<file path="config.mk">
export PLATFORM = asap7
export DESIGN_NAME = alu_seq
export DESIGN_NICKNAME = d
export VERILOG_FILES = /design/src/rtl/alu_pkg.sv /design/src/rtl/alu_iter_unit.sv /design/src/rtl/alu_seq.sv
export SDC_FILE = /design/constraint.sdc
export NUM_CORES = 1
export LEC_CHECK = 0
export BUFFER_PORTS_ARGS = -buffer_cell BUFx2_ASAP7_75t_R
export CORE_MARGIN = 1.5
export CORE_UTILIZATION = 25
export CORNER = BC
export CTS_BUF_LIST = BUFx4_ASAP7_75t_R
export DETAILED_ROUTE_END_ITERATION = 8
export HOLD_SLACK_MARGIN = 10.0
export SYNTH_ARGS = -nofsm -noshare
export SYNTH_HDL_FRONTEND = slang
export SYNTH_SLANG_ARGS = --single-unit
export TNS_END_PERCENT = 50
</file>
<file path="constraint.sdc">
# times in ps, capacitances in fF
create_clock -name clock -period 745 [get_ports clock]
set_clock_uncertainty 20 [all_clocks]
set_input_delay 74.5 -clock clock [delete_from_list [all_inputs] [get_ports clock]]
set_output_delay 74.5 -clock clock [all_outputs]
set_load 10 [all_outputs]
</file>
<file path="src/rtl/alu_pkg.sv">
// Shared opcode and FSM-state definitions for the sequential ALU.
package alu_pkg;

    localparam logic [3:0] ALU_AND  = 4'd0;
    localparam logic [3:0] ALU_OR   = 4'd1;
    localparam logic [3:0] ALU_ADD  = 4'd2;
    localparam logic [3:0] ALU_SUB  = 4'd3;
    localparam logic [3:0] ALU_SLL  = 4'd4;
    localparam logic [3:0] ALU_SRL  = 4'd5;
    localparam logic [3:0] ALU_SRA  = 4'd6;
    localparam logic [3:0] ALU_SLT  = 4'd7;
    localparam logic [3:0] ALU_MULU = 4'd8;
    localparam logic [3:0] ALU_DIVU = 4'd9;

    typedef enum logic [1:0] {
        S_IDLE = 2'd0,
        S_ITER = 2'd1,
        S_FIN  = 2'd2
    } state_e;

endpackage

</file>
<file path="src/rtl/alu_iter_unit.sv">
// Iterative datapath: shift-add unsigned multiply and, with ALU_DIV_EN defined,
// restoring unsigned divide. Exposes the post-step values so the caller can capture the last step.
module alu_iter_unit #(
    parameter int WIDTH = 16,
    localparam int CNT_W = $clog2(WIDTH) + 1
) (
    input  logic             clock,
    input  logic             reset,
    input  logic             load,
    input  logic             step,
`ifdef ALU_DIV_EN
    input  logic             is_div,
`endif
    input  logic [WIDTH-1:0] a,
    input  logic [WIDTH-1:0] b,
    output logic [CNT_W-1:0] cnt,
    output logic [WIDTH-1:0] lo_nxt,
    output logic [WIDTH-1:0] hi_nxt
);

    logic [CNT_W-1:0] cnt_q;
    logic [WIDTH-1:0] opd_q, hi_q, lo_q;
    logic [WIDTH:0]   mul_sum;
    logic [WIDTH-1:0] mul_hi, mul_lo;

    // {hi,lo} starts as {0, multiplier}; each step adds the multiplicand if lo[0] and shifts right.
    always_comb begin
        mul_sum = {1'b0, hi_q} + (lo_q[0] ? {1'b0, opd_q} : '0);
        mul_hi  = mul_sum[WIDTH:1];
        mul_lo  = {mul_sum[0], lo_q[WIDTH-1:1]};
    end

`ifdef ALU_DIV_EN
    logic             div_q;
    logic [WIDTH:0]   rem_sh;
    logic [WIDTH-1:0] rem_sub;
    logic             ge;

    // hi holds the partial remainder, lo the dividend shifting out / quotient shifting in.
    // A zero divisor always "fits", giving all-ones quotient and remainder = dividend.
    always_comb begin
        rem_sh  = {hi_q, lo_q[WIDTH-1]};
        ge      = rem_sh >= {1'b0, opd_q};
        rem_sub = rem_sh[WIDTH-1:0] - opd_q;
        hi_nxt  = div_q ? (ge ? rem_sub : rem_sh[WIDTH-1:0]) : mul_hi;
        lo_nxt  = div_q ? {lo_q[WIDTH-2:0], ge} : mul_lo;
    end
`else
    always_comb begin
        hi_nxt = mul_hi;
        lo_nxt = mul_lo;
    end
`endif

    always_ff @(posedge clock or posedge reset) begin
        if (reset) begin
            cnt_q <= '0;
            opd_q <= '0;
            hi_q  <= '0;
            lo_q  <= '0;
`ifdef ALU_DIV_EN
            div_q <= 1'b0;
`endif
        end else if (load) begin
            cnt_q <= CNT_W'(WIDTH);
            hi_q  <= '0;
`ifdef ALU_DIV_EN
            div_q <= is_div;
            opd_q <= is_div ? b : a;
            lo_q  <= is_div ? a : b;
`else
            opd_q <= a;
            lo_q  <= b;
`endif
        end else if (step) begin
            cnt_q <= cnt_q - CNT_W'(1);
            hi_q  <= hi_nxt;
            lo_q  <= lo_nxt;
        end
    end

    assign cnt = cnt_q;

endmodule

</file>
<file path="src/rtl/alu_seq.sv">
// WIDTH-bit ALU with registered outputs and start/busy/done handshake.
// Define ALU_DIV_EN to enable the iterative unsigned divide on opcode 9.
module alu_seq
    import alu_pkg::*;
#(
    parameter int WIDTH = 16,
    localparam int SHAMT_W = $clog2(WIDTH),
    localparam int CNT_W = $clog2(WIDTH) + 1
) (
    input  logic             clock,
    input  logic             reset,
    input  logic             start,
    input  logic [3:0]       control,
    input  logic [WIDTH-1:0] in1,
    input  logic [WIDTH-1:0] in2,
    output logic [WIDTH-1:0] result,
    output logic [WIDTH-1:0] result_hi,
    output logic             zero,
    output logic             negative,
    output logic             overflow,
    output logic             busy,
    output logic             done
);

    state_e           state_q, state_d;
    logic [WIDTH-1:0] res_q, res_d, hi_q, hi_d;
    logic             zero_q, zero_d, neg_q, neg_d, ovf_q, ovf_d;
    logic             busy_q, busy_d, done_q, done_d;
    logic [WIDTH-1:0] res_1c, sum, diff;
    logic             ovf_1c, is_iter, load, step;
    logic [SHAMT_W-1:0] shamt;
    logic [CNT_W-1:0] cnt;
    logic [WIDTH-1:0] lo_nxt, hi_nxt;

    always_comb begin
        shamt  = in2[SHAMT_W-1:0];
        sum    = in1 + in2;
        diff   = in1 - in2;
        res_1c = '0;
        ovf_1c = 1'b0;
        case (control)
            ALU_AND: res_1c = in1 & in2;
            ALU_OR:  res_1c = in1 | in2;
            ALU_ADD: begin
                res_1c = sum;
                ovf_1c = (in1[WIDTH-1] == in2[WIDTH-1]) && (sum[WIDTH-1] != in1[WIDTH-1]);
            end
            ALU_SUB: begin
                res_1c = diff;
                ovf_1c = (in1[WIDTH-1] != in2[WIDTH-1]) && (diff[WIDTH-1] != in1[WIDTH-1]);
            end
            ALU_SLL: res_1c = in1 << shamt;
            ALU_SRL: res_1c = in1 >> shamt;
            ALU_SRA: res_1c = WIDTH'($signed(in1) >>> shamt);
            ALU_SLT: res_1c = {{(WIDTH-1){1'b0}}, $signed(in1) < $signed(in2)};
            default: res_1c = '0;
        endcase
`ifdef ALU_DIV_EN
        is_iter = (control == ALU_MULU) || (control == ALU_DIVU);
`else
        is_iter = (control == ALU_MULU);
`endif
    end

    alu_iter_unit #(.WIDTH(WIDTH)) u_iter (
        .clock  (clock),
        .reset  (reset),
        .load   (load),
        .step   (step),
`ifdef ALU_DIV_EN
        .is_div (control == ALU_DIVU),
`endif
        .a      (in1),
        .b      (in2),
        .cnt    (cnt),
        .lo_nxt (lo_nxt),
        .hi_nxt (hi_nxt)
    );

    // FIN carries the done pulse with busy low, so it accepts a new start just like IDLE.
    always_comb begin
        state_d = state_q;
        res_d   = res_q;
        hi_d    = hi_q;
        ovf_d   = ovf_q;
        busy_d  = busy_q;
        done_d  = 1'b0;
        load    = 1'b0;
        step    = 1'b0;
        case (state_q)
            S_IDLE, S_FIN: begin
                state_d = S_IDLE;
                if (start) begin
                    if (is_iter) begin
                        load    = 1'b1;
                        busy_d  = 1'b1;
                        state_d = S_ITER;
                    end else begin
                        done_d = 1'b1;
                        res_d  = res_1c;
                        hi_d   = '0;
                        ovf_d  = ovf_1c;
                    end
                end
            end
            S_ITER: begin
                step = 1'b1;
                if (cnt == CNT_W'(1)) begin
                    state_d = S_FIN;
                    busy_d  = 1'b0;
                    done_d  = 1'b1;
                    res_d   = lo_nxt;
                    hi_d    = hi_nxt;
                    ovf_d   = 1'b0;
                end
            end
            default: state_d = S_IDLE;
        endcase
        zero_d = done_d ? (res_d == '0) : zero_q;
        neg_d  = done_d ? res_d[WIDTH-1] : neg_q;
    end

    always_ff @(posedge clock or posedge reset) begin
        if (reset) begin
            state_q <= S_IDLE;
            res_q   <= '0;
            hi_q    <= '0;
            zero_q  <= 1'b0;
            neg_q   <= 1'b0;
            ovf_q   <= 1'b0;
            busy_q  <= 1'b0;
            done_q  <= 1'b0;
        end else begin
            state_q <= state_d;
            res_q   <= res_d;
            hi_q    <= hi_d;
            zero_q  <= zero_d;
            neg_q   <= neg_d;
            ovf_q   <= ovf_d;
            busy_q  <= busy_d;
            done_q  <= done_d;
        end
    end

    assign result    = res_q;
    assign result_hi = hi_q;
    assign zero      = zero_q;
    assign negative  = neg_q;
    assign overflow  = ovf_q;
    assign busy      = busy_q;
    assign done      = done_q;

endmodule

</file>
==> results of run 1 <==
-- cell families after synthesis --
logic type / share of synthesized area [%]
AO/OA/AOI/OAI: 34.4
AND/OR/NAND/NOR: 20.6
buffers and inverters: 9.92
flip-flops: 25.6
XOR/XNOR: 6.02
adder cells (fa/ha/maj): 3.45
other: 0.0321
-- per-layer routing --
layer / track usage (%) / part of all wire, % / vias to the layer above
M6: 0 / 0 / 0
M5: 1.85 / 3.7 / 0
M2: 15.3 / 38 / 6271
M7: 0 / 0 / -
M4: 1.74 / 10 / 76
M1: - / - / 4044
M3: 13.2 / 49 / 679
-- cell usage after synthesis (all sizes together), types with 5 or more instances --
cell type	instances	area share, %
OA21	65	4.9
AND3	29	1.9
OR3	37	2.4
NAND2	74	4.8
OAI21	21	1.8
AOI211	11	1.4
OA211	61	5.2
OR2	38	2.4
OA22	9	0.96
AO221	15	1.6
FA	5	0.75
AO31	5	0.86
DFFASRHQN	92	26
OAI22	8	0.86
XNOR2	33	3.9
AO32	30	2.6
AND5	5	0.43
AND4	9	0.69
MAJ	28	2.7
AND2	55	3.5
AO21	133	8.5
AO22	10	0.99
INV	130	4.2
OA222	6	0.77
BUF	101	5.7
XOR2	18	2.1
OR4	14	1.0
NOR2	48	3.1
AOI21	21	1.8
-- final timing paths --
| check | endpoint | depth (start not counted) |
|---|---|---|
| max | zero | 24 |
| min | done | 2 |
| max reg2reg | zero | 12 |
| min reg2reg | result_hi[12] | 1 |
| max in group asynchronous | u_iter.opd_q[4] | 3 |
| min in group clock | result_hi[12] | 1 |
-- cells in the final DEF (no fill, tap or decap), types with 48 or more instances in the layout --
master,n
AND2x2,55
NAND2x1,74
OA21x2,65
TIEHIx1,92
DFFASRHQNx1,92
OA211x2,61
INVx1,126
NOR2x1,48
AO21x1,133
BUFx2,75
-- state kept, by name (all words and copies together) (netlist names), 2 cells and up --
register / flops
u_iter.hi_q: 16
result: 16
state_q: 2
u_iter.lo_q: 16
u_iter.opd_q: 16
result_hi: 16
u_iter.cnt: 5
-- per-stage QoR --
stage                     hold slack [ps]  cells
final                                19.1   1391
after global routing                 18.5   1391
after CTS                            18.7   1391
after detailed placement             19.2   1375
after global placement               19.6   1375
after floorplan                      17.4   1222
-- power by group through the flow --
stage	Clock, mW	Combinational (mW)	Sequential [mW]
after detailed placement	0	0.771	0.367
after global placement	0	0.766	0.367
final	0.108	0.772	0.362
after global routing	0.114	0.803	0.369
after CTS	0.109	0.772	0.362
after floorplan	0	0.716	0.334
-- layout make-up --
type / count / area (µm²)
tap: 170 / 4.96
sequential: 92 / 34.9
fill: 2506 / 389
timing repair buffer: 84 / 6.25
multi-input combinational: 807 / 87.7
inverter: 130 / 5.79
clock buffer: 9 / 0.919
clock inverter: 7 / 0.627
tie: 92 / 4.02
==> metrics.md, run 1 <==
| Metric | Value |
|---|---|
| Power Density | 8550 nW/µm² |
| Syn_area_per_cell | roughly 0.12 µm² |
| RSZ-0062 raised after global routing | false |
| Cell area after placement | about 140 µm² |
| Synthesis-to-layout area growth | 6.63% |
| HPWL after DPL | 3.03 mm |
| Crit path launch type | input pin |
| Initial DRT Pass Iterations | 4 |
| Largest delay share family, worst path | compound AO/OA/AOI/OAI gates |
| Final setup TNS | 0 ps |
| Crit. End Element | flop |
| Yosys reg bits | 92 |
| Yosys warns | 1 |
| WL/cell | 2.80 µm |
| Fmax | 1830 MHz |
| Die X | between 20 and 30 µm |
| Critical Path AT | 563 ps |
| Required time of the critical path | between 700 and 800 ps |
| Hold Vio Cnt, Final | 0 |
| Most used cell, CP | AND4x1 |
| M3 WL | 1.89 mm |
| Layout Cell Area excl Fill | 145 µm² |
| Root Buffer | BUFx4 |
| Reg clk slew, reported paths | just over 20 ps |
| DRC | 0 |
| FF-to-FF setup slack | 216 ps |
| Synth Flop Type | DFFASRHQNx1 |
| DR WL M4 | 391 µm |
| DR vias | 11,070 |
| CTS tree | done |
| Relative slew slack | between 40% and 50% |
| H-tree levels | 3 |
| Global-route wire length before repair | 5.77 mm |
| Total die area | just under 700 µm² |
| Buf/Inv on CP | 3 |
| Pin count of the biggest net entering global routing | 63 |
| Asr flop ratio synth | 100% |
| Synthesized area | between 100 and 150 µm² |
| Final #Nets | about 1,300 |
| Vias per cell | roughly 8.0 |
| Max_cap viols | 0 |
| Post-Route Utilization | 27.2% |
| Worst-Margin Slew | 190 ps |
| Hold Path Class | in2async |
| Initial DRC count | 405 |
| Tot Pwr | 1.24 mW |
| Port bufs | 75 |
| RD Place Congestion | 0.594 |
| Seq pwr share | between 20 and 30% |
| Starting density of the core | 25.5% |
| Switching power | about 0.57 mW |
| Slowest cell on the critical path | AND5x1 |
| All-layer global routing usage | 6.59% |
| Leak | just over 80 nW |
| Crit-path max cell delay | slightly above 30 ps |
| Post_cts resized | 0 |
| Antenna Nets Post-Route | 0 |
| Setup crit start | in1[1] |
| Clock Latency Late Sink | between 50 and 60 ps |
| Distinct cells, synth | 48 |
| Postcts setup bufs | 0 |
| Rows | 85 |
| Combinational share of power | 62.2% |
| Die H | 26.3 µm |
| Fin. max-slew vios | 0 |
| Vias in the first global route | ~9,600 |
| Sw Share | 46.3% |
| Pre-CTS WS | approximately 150 ps |
| Cells after synthesis | 1,131 |
| Crit Path Max Fanout | 8 |
| Final min period | between 500 and 600 ps |
| Int Power | between 0.6 and 0.7 mW |
| Congestion Overflow GR | 0 |
| Clock share of power | 8.7% |
| CTS sink count | 92 |
| Hold_buf cts | 0 |
| Period utilisation layout | 73.2% |
| Critical path, cell by cell | BUFx2 -> INVx1 -> AO22x1 -> AO22x2 -> AO21x1 -> AO221x1 -> AO221x1 -> AOI21x1 -> AO21x1 -> AND4x1 -> OA21x2 -> AOI211x1 -> FAx1 -> INVx1 -> AO32x1 -> AOI211x1 -> OA21x2 -> OA22x2 -> OA222x2 -> AND4x1 -> AND4x1 -> AND5x1 -> AND4x1 -> AO32x1 |
| IO Pins | 76 |
| Num CTS Buffers | 9 |
| Worst setup margin | 199 ps |
| Status | finished, final reports clean |
| CTS Buffer Depth | 2 |
| # setup viols final | 0 |
| Post-synthesis sequential area ratio | 25.6% |
| RR Startpoint | state_q[0] |
| Core area | approximately 530 µm² |
| Maximum vdd drop | 2.18 mV |
| M2 wire length | 1.46 mm |
| Setup CP Type | in2reg |
| Antenna cells | 0 |
| Routed WL | approximately 4 mm |
| Share of layout cells above drive strength 1 | 36.0% |
(Power assumes the default switching activity.)
==> inputs of run 2 (changes only) <==
--- a/config.mk
+++ b/config.mk
@@ -5,6 +5,7 @@
 export SDC_FILE = /design/constraint.sdc
 export NUM_CORES = 1
 export LEC_CHECK = 0
+export ABC_AREA = 1
 export BUFFER_PORTS_ARGS = -buffer_cell BUFx2_ASAP7_75t_R
 export CORE_MARGIN = 1.5
 export CORE_UTILIZATION = 25
==> constraint.sdc (replaced) <==
# times in ps, capacitances in fF
create_clock -name clock -period 500 [get_ports clock]
set_clock_uncertainty 20 [all_clocks]
set_input_delay 50 -clock clock [delete_from_list [all_inputs] [get_ports clock]]
set_output_delay 50 -clock clock [all_outputs]
set_load 10 [all_outputs]
==> metrics.md, run 2 <==
| Metric | Value |
|---|---|
| Layout Cell Area excl Fill | 161 µm² (was 145 µm²) |
| Vias in the first global route | 10,245 (was 9,603) |
| Setup CP Type | in2reg (unchanged) |
| Hold_buf cts | 35 (was 0) |
| CTS Buffer Depth | 2 (unchanged) |
| Antenna Nets Post-Route | 0 (unchanged) |
| Postcts setup bufs | 0 (unchanged) |
| Reg clk slew, reported paths | 22 ps (was 21 ps) |
| RSZ-0062 raised after global routing | false (unchanged) |
| Root Buffer | BUFx4 (unchanged) |
| Num CTS Buffers | 9 (unchanged) |
| Combinational share of power | 62.0% (was 62.2%) |
| Worst-Margin Slew | 198 ps (was 190 ps) |
| Starting density of the core | 25.2% (was 25.5%) |
| Share of layout cells above drive strength 1 | 21.4% (was 36.0%) |
| Fillers | 2,710 (was 2,506) |
| FF-to-FF setup slack | 153 ps (was 216 ps) |
| Cells after synthesis | 1,288 (was 1,131) |
| Yosys warns | 1 (unchanged) |
| Busiest grt layer | M2 (unchanged) |
| Rows | 89 (was 85) |
| Hold Path Class | in2reg (was in2async) |
| Clock Latency Late Sink | 53 ps (was 52 ps) |
| DRC | 0 (unchanged) |
| CTS tree | done (unchanged) |
| Seq pwr share | 28.7% (was 29.2%) |
| Crit Path Max Fanout | 14 (was 8) |
| Fmax | approximately 2600 MHz |
| Relative slew slack | 38.0% (was 40.6%) |
| M2 usage in global routing | 14.9% (was 15.3%) |
| Max_cap viols | 0 (unchanged) |
| Yosys reg bits | 92 (unchanged) |
| Critical Path AT | 418 ps (was 563 ps) |
| Switching power | 0.858 mW (was 0.574 mW) |
| Int Power | 0.819 mW (was 0.667 mW) |
| Asr flop ratio synth | 100% (unchanged) |
| Synth Flop Type | DFFASRHQNx1 (unchanged) |
| Crit. End Element | flop (unchanged) |
| Cell area after placement | 157 µm² (was 144 µm²) |
| DR WL M4 | 328 µm (was 391 µm) |
| Power Density | 10,400 nW/µm² (was 8550 nW/µm²) |
| Hold Slack | 13.3 ps (was 19.1 ps) |
| HPWL after DPL | 3.21 mm (was 3.03 mm) |
| Leak | 88.8 nW (was 82.3 nW) |
| CTS sink count | 92 (unchanged) |
| Initial DRC count | 241 (was 405) |
| Congestion Overflow GR | 0 (unchanged) |
| Clock share of power | 9.2% (was 8.7%) |
| M3 WL | 1.94 mm (was 1.89 mm) |
| Routed WL | 3.90 mm (was 3.89 mm) |
| Final setup TNS | 0 ps (unchanged) |
| Synthesized area | 146 µm² (was 136 µm²) |
| Dominant cells by area after synthesis | DFFASRHQNx1 (24%), NAND2x1 (10%), NOR2x1 (9.3%) (was DFFASRHQNx1 (26%), AO21x1 (8.5%), OA211x2 (5.2%)) |
| Syn_area_per_cell | 0.113 µm² (was 0.120 µm²) |
| Commonest cells post-synth | INVx1 (192), NAND2x1 (168), NOR2x1 (155) (was AO21x1 (133), INVx1 (127), BUFx2 (92), DFFASRHQNx1 (92), NAND2x1 (74)) |
| Initial DRT Pass Iterations | 4 (unchanged) |
| H-tree levels | 3 (unchanged) |
| Hold Vio Cnt, Final | 0 (unchanged) |
| WL/cell | 2.38 µm (was 2.80 µm) |
| Commonest non-fill, non-tap cell in the layout | INVx1 (was AO21x1) |
| Most frequent cells in the layout | INVx1 (191), NAND2x1 (168), NOR2x1 (155) (was AO21x1 (133), INVx1 (126), DFFASRHQNx1 (92), TIEHIx1 (92), BUFx2 (75)) |
| Fin. max-slew vios | 0 (unchanged) |
| # setup viols final | 0 (unchanged) |
| All-layer global routing usage | 6.35% (was 6.59%) |
| Most common cell in the netlist | INVx1 (was AO21x1) |
| Final #Nets | 1,500 (was 1,260) |
| Pin count of the biggest net entering global routing | 57 (was 63) |
| Top cell type's share of synthesized area | 23.9% (was 25.6%) |
| Maximum vdd drop | 2.63 mV (was 2.18 mV) |
| Largest area contributor in the netlist | DFFASRHQNx1 (unchanged) |
| Distinct cells, synth | 42 (was 48) |
| Period utilisation layout | 78.2% |
| Sw Share | 51.1% (was 46.3%) |
| Required time of the critical path | 527 ps (was 762 ps) |
| Global-route wire length before repair | 5.85 mm (was 5.77 mm) |
| Crit path launch type | input pin (unchanged) |
| Die X | 27.2 µm (was 26.3 µm) |
| Antenna cells | 0 (unchanged) |
| Grt M3 use | 13.0% (was 13.2%) |
| Final min period | 391 ps |
| Vias per cell | 7.02 (was 7.96) |
| M2 wire length | 1.55 mm (was 1.46 mm) |
| Status | finished, final reports clean (unchanged) |
| Core area | 580 µm² (was 534 µm²) |
| RD Place Congestion | 0.618 (was 0.594) |
| IO Pins | 76 (unchanged) |
| Port bufs | 75 (unchanged) |
| Synthesis-to-layout area growth | 10.4% (was 6.63%) |
| DR vias | 11,499 (was 11,070) |
| Die H | 27.2 µm (was 26.3 µm) |
| Post-synthesis sequential area ratio | 23.9% (was 25.6%) |
| Post_cts resized | 0 (unchanged) |
| M4 global-route usage | 1.54% (was 1.74%) |
| Total die area | 738 µm² (was 693 µm²) |
==> run 2: cell types whose count changed after synthesis, sizes merged, moves of 26 or more <==
cell	delta
NOR2	+109
NAND2	+100
OAI21	+83
INV	+74
AOI21	+72
OA211	-60
BUF	-41
OR3	-33
OA21	-30
MAJ	-26
==> run 2: power groups by stage <==
stage	registers [mW]	clock network, mW	logic, mW
after floorplan	0.476	0	0.908
after global placement	0.489	0	1.03
after detailed placement	0.490	0	1.03
after CTS	0.483	0.157	1.04
after global routing	0.489	0.166	1.09
final	0.482	0.155	1.04
==> run 2: cells by family after synthesis <==
group / after synthesis / synth area share, %
fa+ha+maj: 7 / 0.879
flops: 92 / 23.9
compound gates: 392 / 29.8
buf+inv: 264 / 9.83
simple gates: 500 / 32.1
xor+xnor: 32 / 3.52
other cells: 1 / 0.0300
==> run 2: cell type report <==
class	instances	area, µm²	share of cell area [%]
Multi-Input combinational cell	931	96.8	60.0
Clock inverter	7	0.729	0.452
Inverter	204	9.20	5.71
Clock buffer	9	0.919	0.570
Sequential cell	92	34.9	21.6
Tie cell	92	4.02	2.50
Tap cell	178	5.19	3.22
Timing Repair Buffer	126	9.46	5.87
==> run 2: through the flow <==
stage	utilization, %	power (mW)	instances	setup WS (ps)
floorplan	-	1.38	1379	122
global placement	27.0	1.52	1583	66.7
detailed placement	27.0	1.52	1583	61.4
CTS	27.7	1.68	1634	116
global route	27.8	1.74	1639	101
finish	27.8	1.68	1639	109
==> run 2: worst paths after layout <==
path,cells after the start,end,startpoint
worst min-delay path,3,u_iter.lo_q[9],in2[9]
worst max-delay path,22,zero,in2[3]
max in group asynchronous,3,result[1],reset
worst max register to register,16,result_hi[13],u_iter.lo_q[0]
min in group asynchronous,2,u_iter.cnt[3],reset
worst min register to register,1,u_iter.hi_q[13],u_iter.hi_q[13]
==> run 2: metal layers <==
layer,vias to the layer above,part of all wire (%)
M5,0,2.2
M1,4407,-
M2,6385,40
M3,635,50
M7,-,0
M4,72,8.4
M6,0,0
==> run 2: critical path: stages <==
cell	delay (ps)
BUFx2	28
INVx1	13
BUFx3	26
NAND2x1	19
AND2x2	21
NAND2x1	12
OAI21x1	14
NAND2x1	18
AND2x2	18
OA21x2	20
FAx1	15
OR3x1	25
NAND2x1	10
NOR3x1	15
NAND3x1	14
AOI21x1	12
NAND3x1	19
NOR2x1	12
NAND3x1	11
NOR2x1	13
NAND3x1	13
OAI21x1	8
==> inputs of run 3 (changes only) <==
==> constraint.sdc (replaced) <==
# times in ps, capacitances in fF
create_clock -name clock -period 380 [get_ports clock]
set_clock_uncertainty 20 [all_clocks]
set_input_delay 38 -clock clock [delete_from_list [all_inputs] [get_ports clock]]
set_output_delay 38 -clock clock [all_outputs]
set_load 10 [all_outputs]
==> metrics.md, run 3 (synthesis gave the netlist of run 2 again) <==
| Metric | Value |
|---|---|
| Status | finished, final reports clean (unchanged) |
| Sequential cell area | 34.9 µm² (unchanged) |
| Period utilisation layout | 90.8% |
| Die H | 27.2 µm (unchanged) |
| Post_cts resized | 0 (unchanged) |
| Crit Path Max Fanout | 8 (was 14) |
| Initial DRT Pass Iterations | 4 (unchanged) |
| Worst-Margin Slew | 154 ps (was 198 ps) |
| Routed WL | 4.10 mm (was 3.90 mm) |
| Final min period | around 340 ps |
| # setup viols final | 0 (unchanged) |
| Hold Vio Cnt, Final | 0 (unchanged) |
| Rows | 89 (unchanged) |
| Leak | 92.0 nW (was 88.8 nW) |
| Port bufs | 75 (unchanged) |
| Total die area | 738 µm² (unchanged) |
| Maximum vdd drop | 3.30 mV (was 2.63 mV) |
| Most frequent cells in the layout | INVx1 (191), NAND2x1 (168), NOR2x1 (155) (unchanged) |
| Area of the multi-input gates | 96.8 µm² (unchanged) |
| Vias in the first global route | 10,348 (was 10,245) |
| Num CTS Buffers | 9 (unchanged) |
| Fmax | 2900 MHz |
| Pre-CTS WS | 8.89 ps (was 61.4 ps) |
| Placed Instances | 1,622 (was 1,583) |
| Clock Latency Late Sink | 52 ps (was 53 ps) |
| DRC | 0 (unchanged) |
| R2r endpoint | result_hi[13] (unchanged) |
| Reg clk slew, reported paths | 23 ps (was 22 ps) |
| Setup CP Type | reg2reg (was in2reg) |
| CTS sink count | 92 (unchanged) |
| FF-to-FF setup slack | 35 ps (was 153 ps) |
| Vias per cell | 7.08 (was 7.02) |
| Postcts setup bufs | 0 (unchanged) |
| RD Place Congestion | 0.613 (was 0.618) |
| Critical Path AT | 365 ps (was 418 ps) |
| Final setup TNS | 0 ps (unchanged) |
| Relative slew slack | 51.9% (was 38.0%) |
| Starting density of the core | 25.2% (unchanged) |
| Power Density | 13,600 nW/µm² (was 10,400 nW/µm²) |
| IO Pins | 76 (unchanged) |
| Pin count of the biggest net entering global routing | 62 (was 57) |
| Antenna cells | 0 (unchanged) |
| Global-route wire length before repair | 6.09 mm (was 5.85 mm) |
| Fillers | 2,762 (was 2,710) |
| Synthesis-to-layout area growth | 13.1% (was 10.4%) |
| RR Startpoint | u_iter.lo_q[0] (unchanged) |
| HPWL after DPL | 3.40 mm (was 3.21 mm) |
| Commonest non-fill, non-tap cell in the layout | INVx1 (unchanged) |
| Die X | 27.2 µm (unchanged) |
| Max_cap viols | 0 (unchanged) |
| H-tree levels | 3 (unchanged) |
| Hold_buf cts | 50 (was 35) |
| Antenna Nets Post-Route | 0 (unchanged) |
| Crit path launch type | flop (was input pin) |
| Root Buffer | BUFx4 (unchanged) |
| Non-filler cells, final | 1,689 (was 1,639) |
| Hold Path Class | in2async (was in2reg) |
| CTS Buffer Depth | 2 (unchanged) |
| CTS tree | done (unchanged) |
| DR vias | 11,951 (was 11,499) |
| Required time of the critical path | 400 ps (was 527 ps) |
| Initial DRC count | 213 (was 241) |
| Fin. max-slew vios | 0 (unchanged) |
| All-layer global routing usage | 6.65% (was 6.35%) |
| WL/cell | 2.42 µm (was 2.38 µm) |
| Share of layout cells above drive strength 1 | 24.0% (was 21.4%) |
| Congestion Overflow GR | 0 (unchanged) |
| Core area | 580 µm² (unchanged) |
| Reg2Reg Depth | 16 (unchanged) |
| Final #Nets | 1,550 (was 1,500) |
| RSZ-0062 raised after global routing | false (unchanged) |
| Worst setup margin | 35.1 ps (was 109 ps) |
| Crit. End Element | flop (unchanged) |
run 3: area by class of cell:
cell class	instances	area share, %
clock buffer	10	0.618
clock inverter	6	0.291
inverter	204	5.57
multi-input combinational	931	58.6
sequential	92	21.1
tap	178	3.14
tie	92	2.44
timing repair buffer	176	8.25
run 3: per-stage QoR:
step                      util (%)  instance area (µm²)  hold slack [ps]  total power, mW
after detailed placement      27.6                  160             18.7             2.03
after floorplan                  -                  150             17.0             1.82
after global routing          28.5                  165             10.7             2.33
final                         28.5                  165             12.2             2.24
after CTS                     28.5                  165             11.0             2.25
after global placement        27.6                  160             18.3             2.02
run 3: worst max path at each step:
stage | from | endpoint | slack [ps] | depth (start not counted)
3_3_place_gp | in1[10] | zero | 13 | 21
3_5_place_dp | in1[10] | zero | 9 | 20
4_1_cts | u_iter.lo_q[0] | result_hi[13] | 36 | 16
5_1_grt | u_iter.lo_q[0] | result_hi[13] | 19 | 16
6_report | u_iter.lo_q[0] | result_hi[13] | 35 | 16
2_1_floorplan | in1[12] | zero | 14 | 21
run 3: worst max-delay path, stage by stage (launching register included):
cell         delay, ps
DFFASRHQNx1         45
INVx1               26
AND3x1              29
INVx1               16
FAx1                20
INVx1               13
OR2x2               20
AOI21x1             12
NAND2x1             10
AO21x1              21
OAI21x1             16
AOI21x1             12
OAI21x1             20
AOI21x1             14
AOI21x1             12
NAND2x1             15
AOI21x1             10
run 3: per-layer routing:
| metal | up-vias | global-route usage (%) | routed length [µm] |
|---|---|---|---|
| M7 | - | 0 | 0 |
| M6 | 0 | 0 | 0 |
| M5 | 0 | 1.74 | 125 |
| M4 | 70 | 1.53 | 382 |
| M3 | 680 | 13.2 | 1970 |
| M2 | 6693 | 15.9 | 1620 |
| M1 | 4508 | - | - |
run 3: power by group:
group | internal, mW | switching [mW] | total [mW]
clock | 0.0720 | 0.133 | 0.205
sequential | 0.530 | 0.107 | 0.637
combinational | 0.505 | 0.897 | 1.40
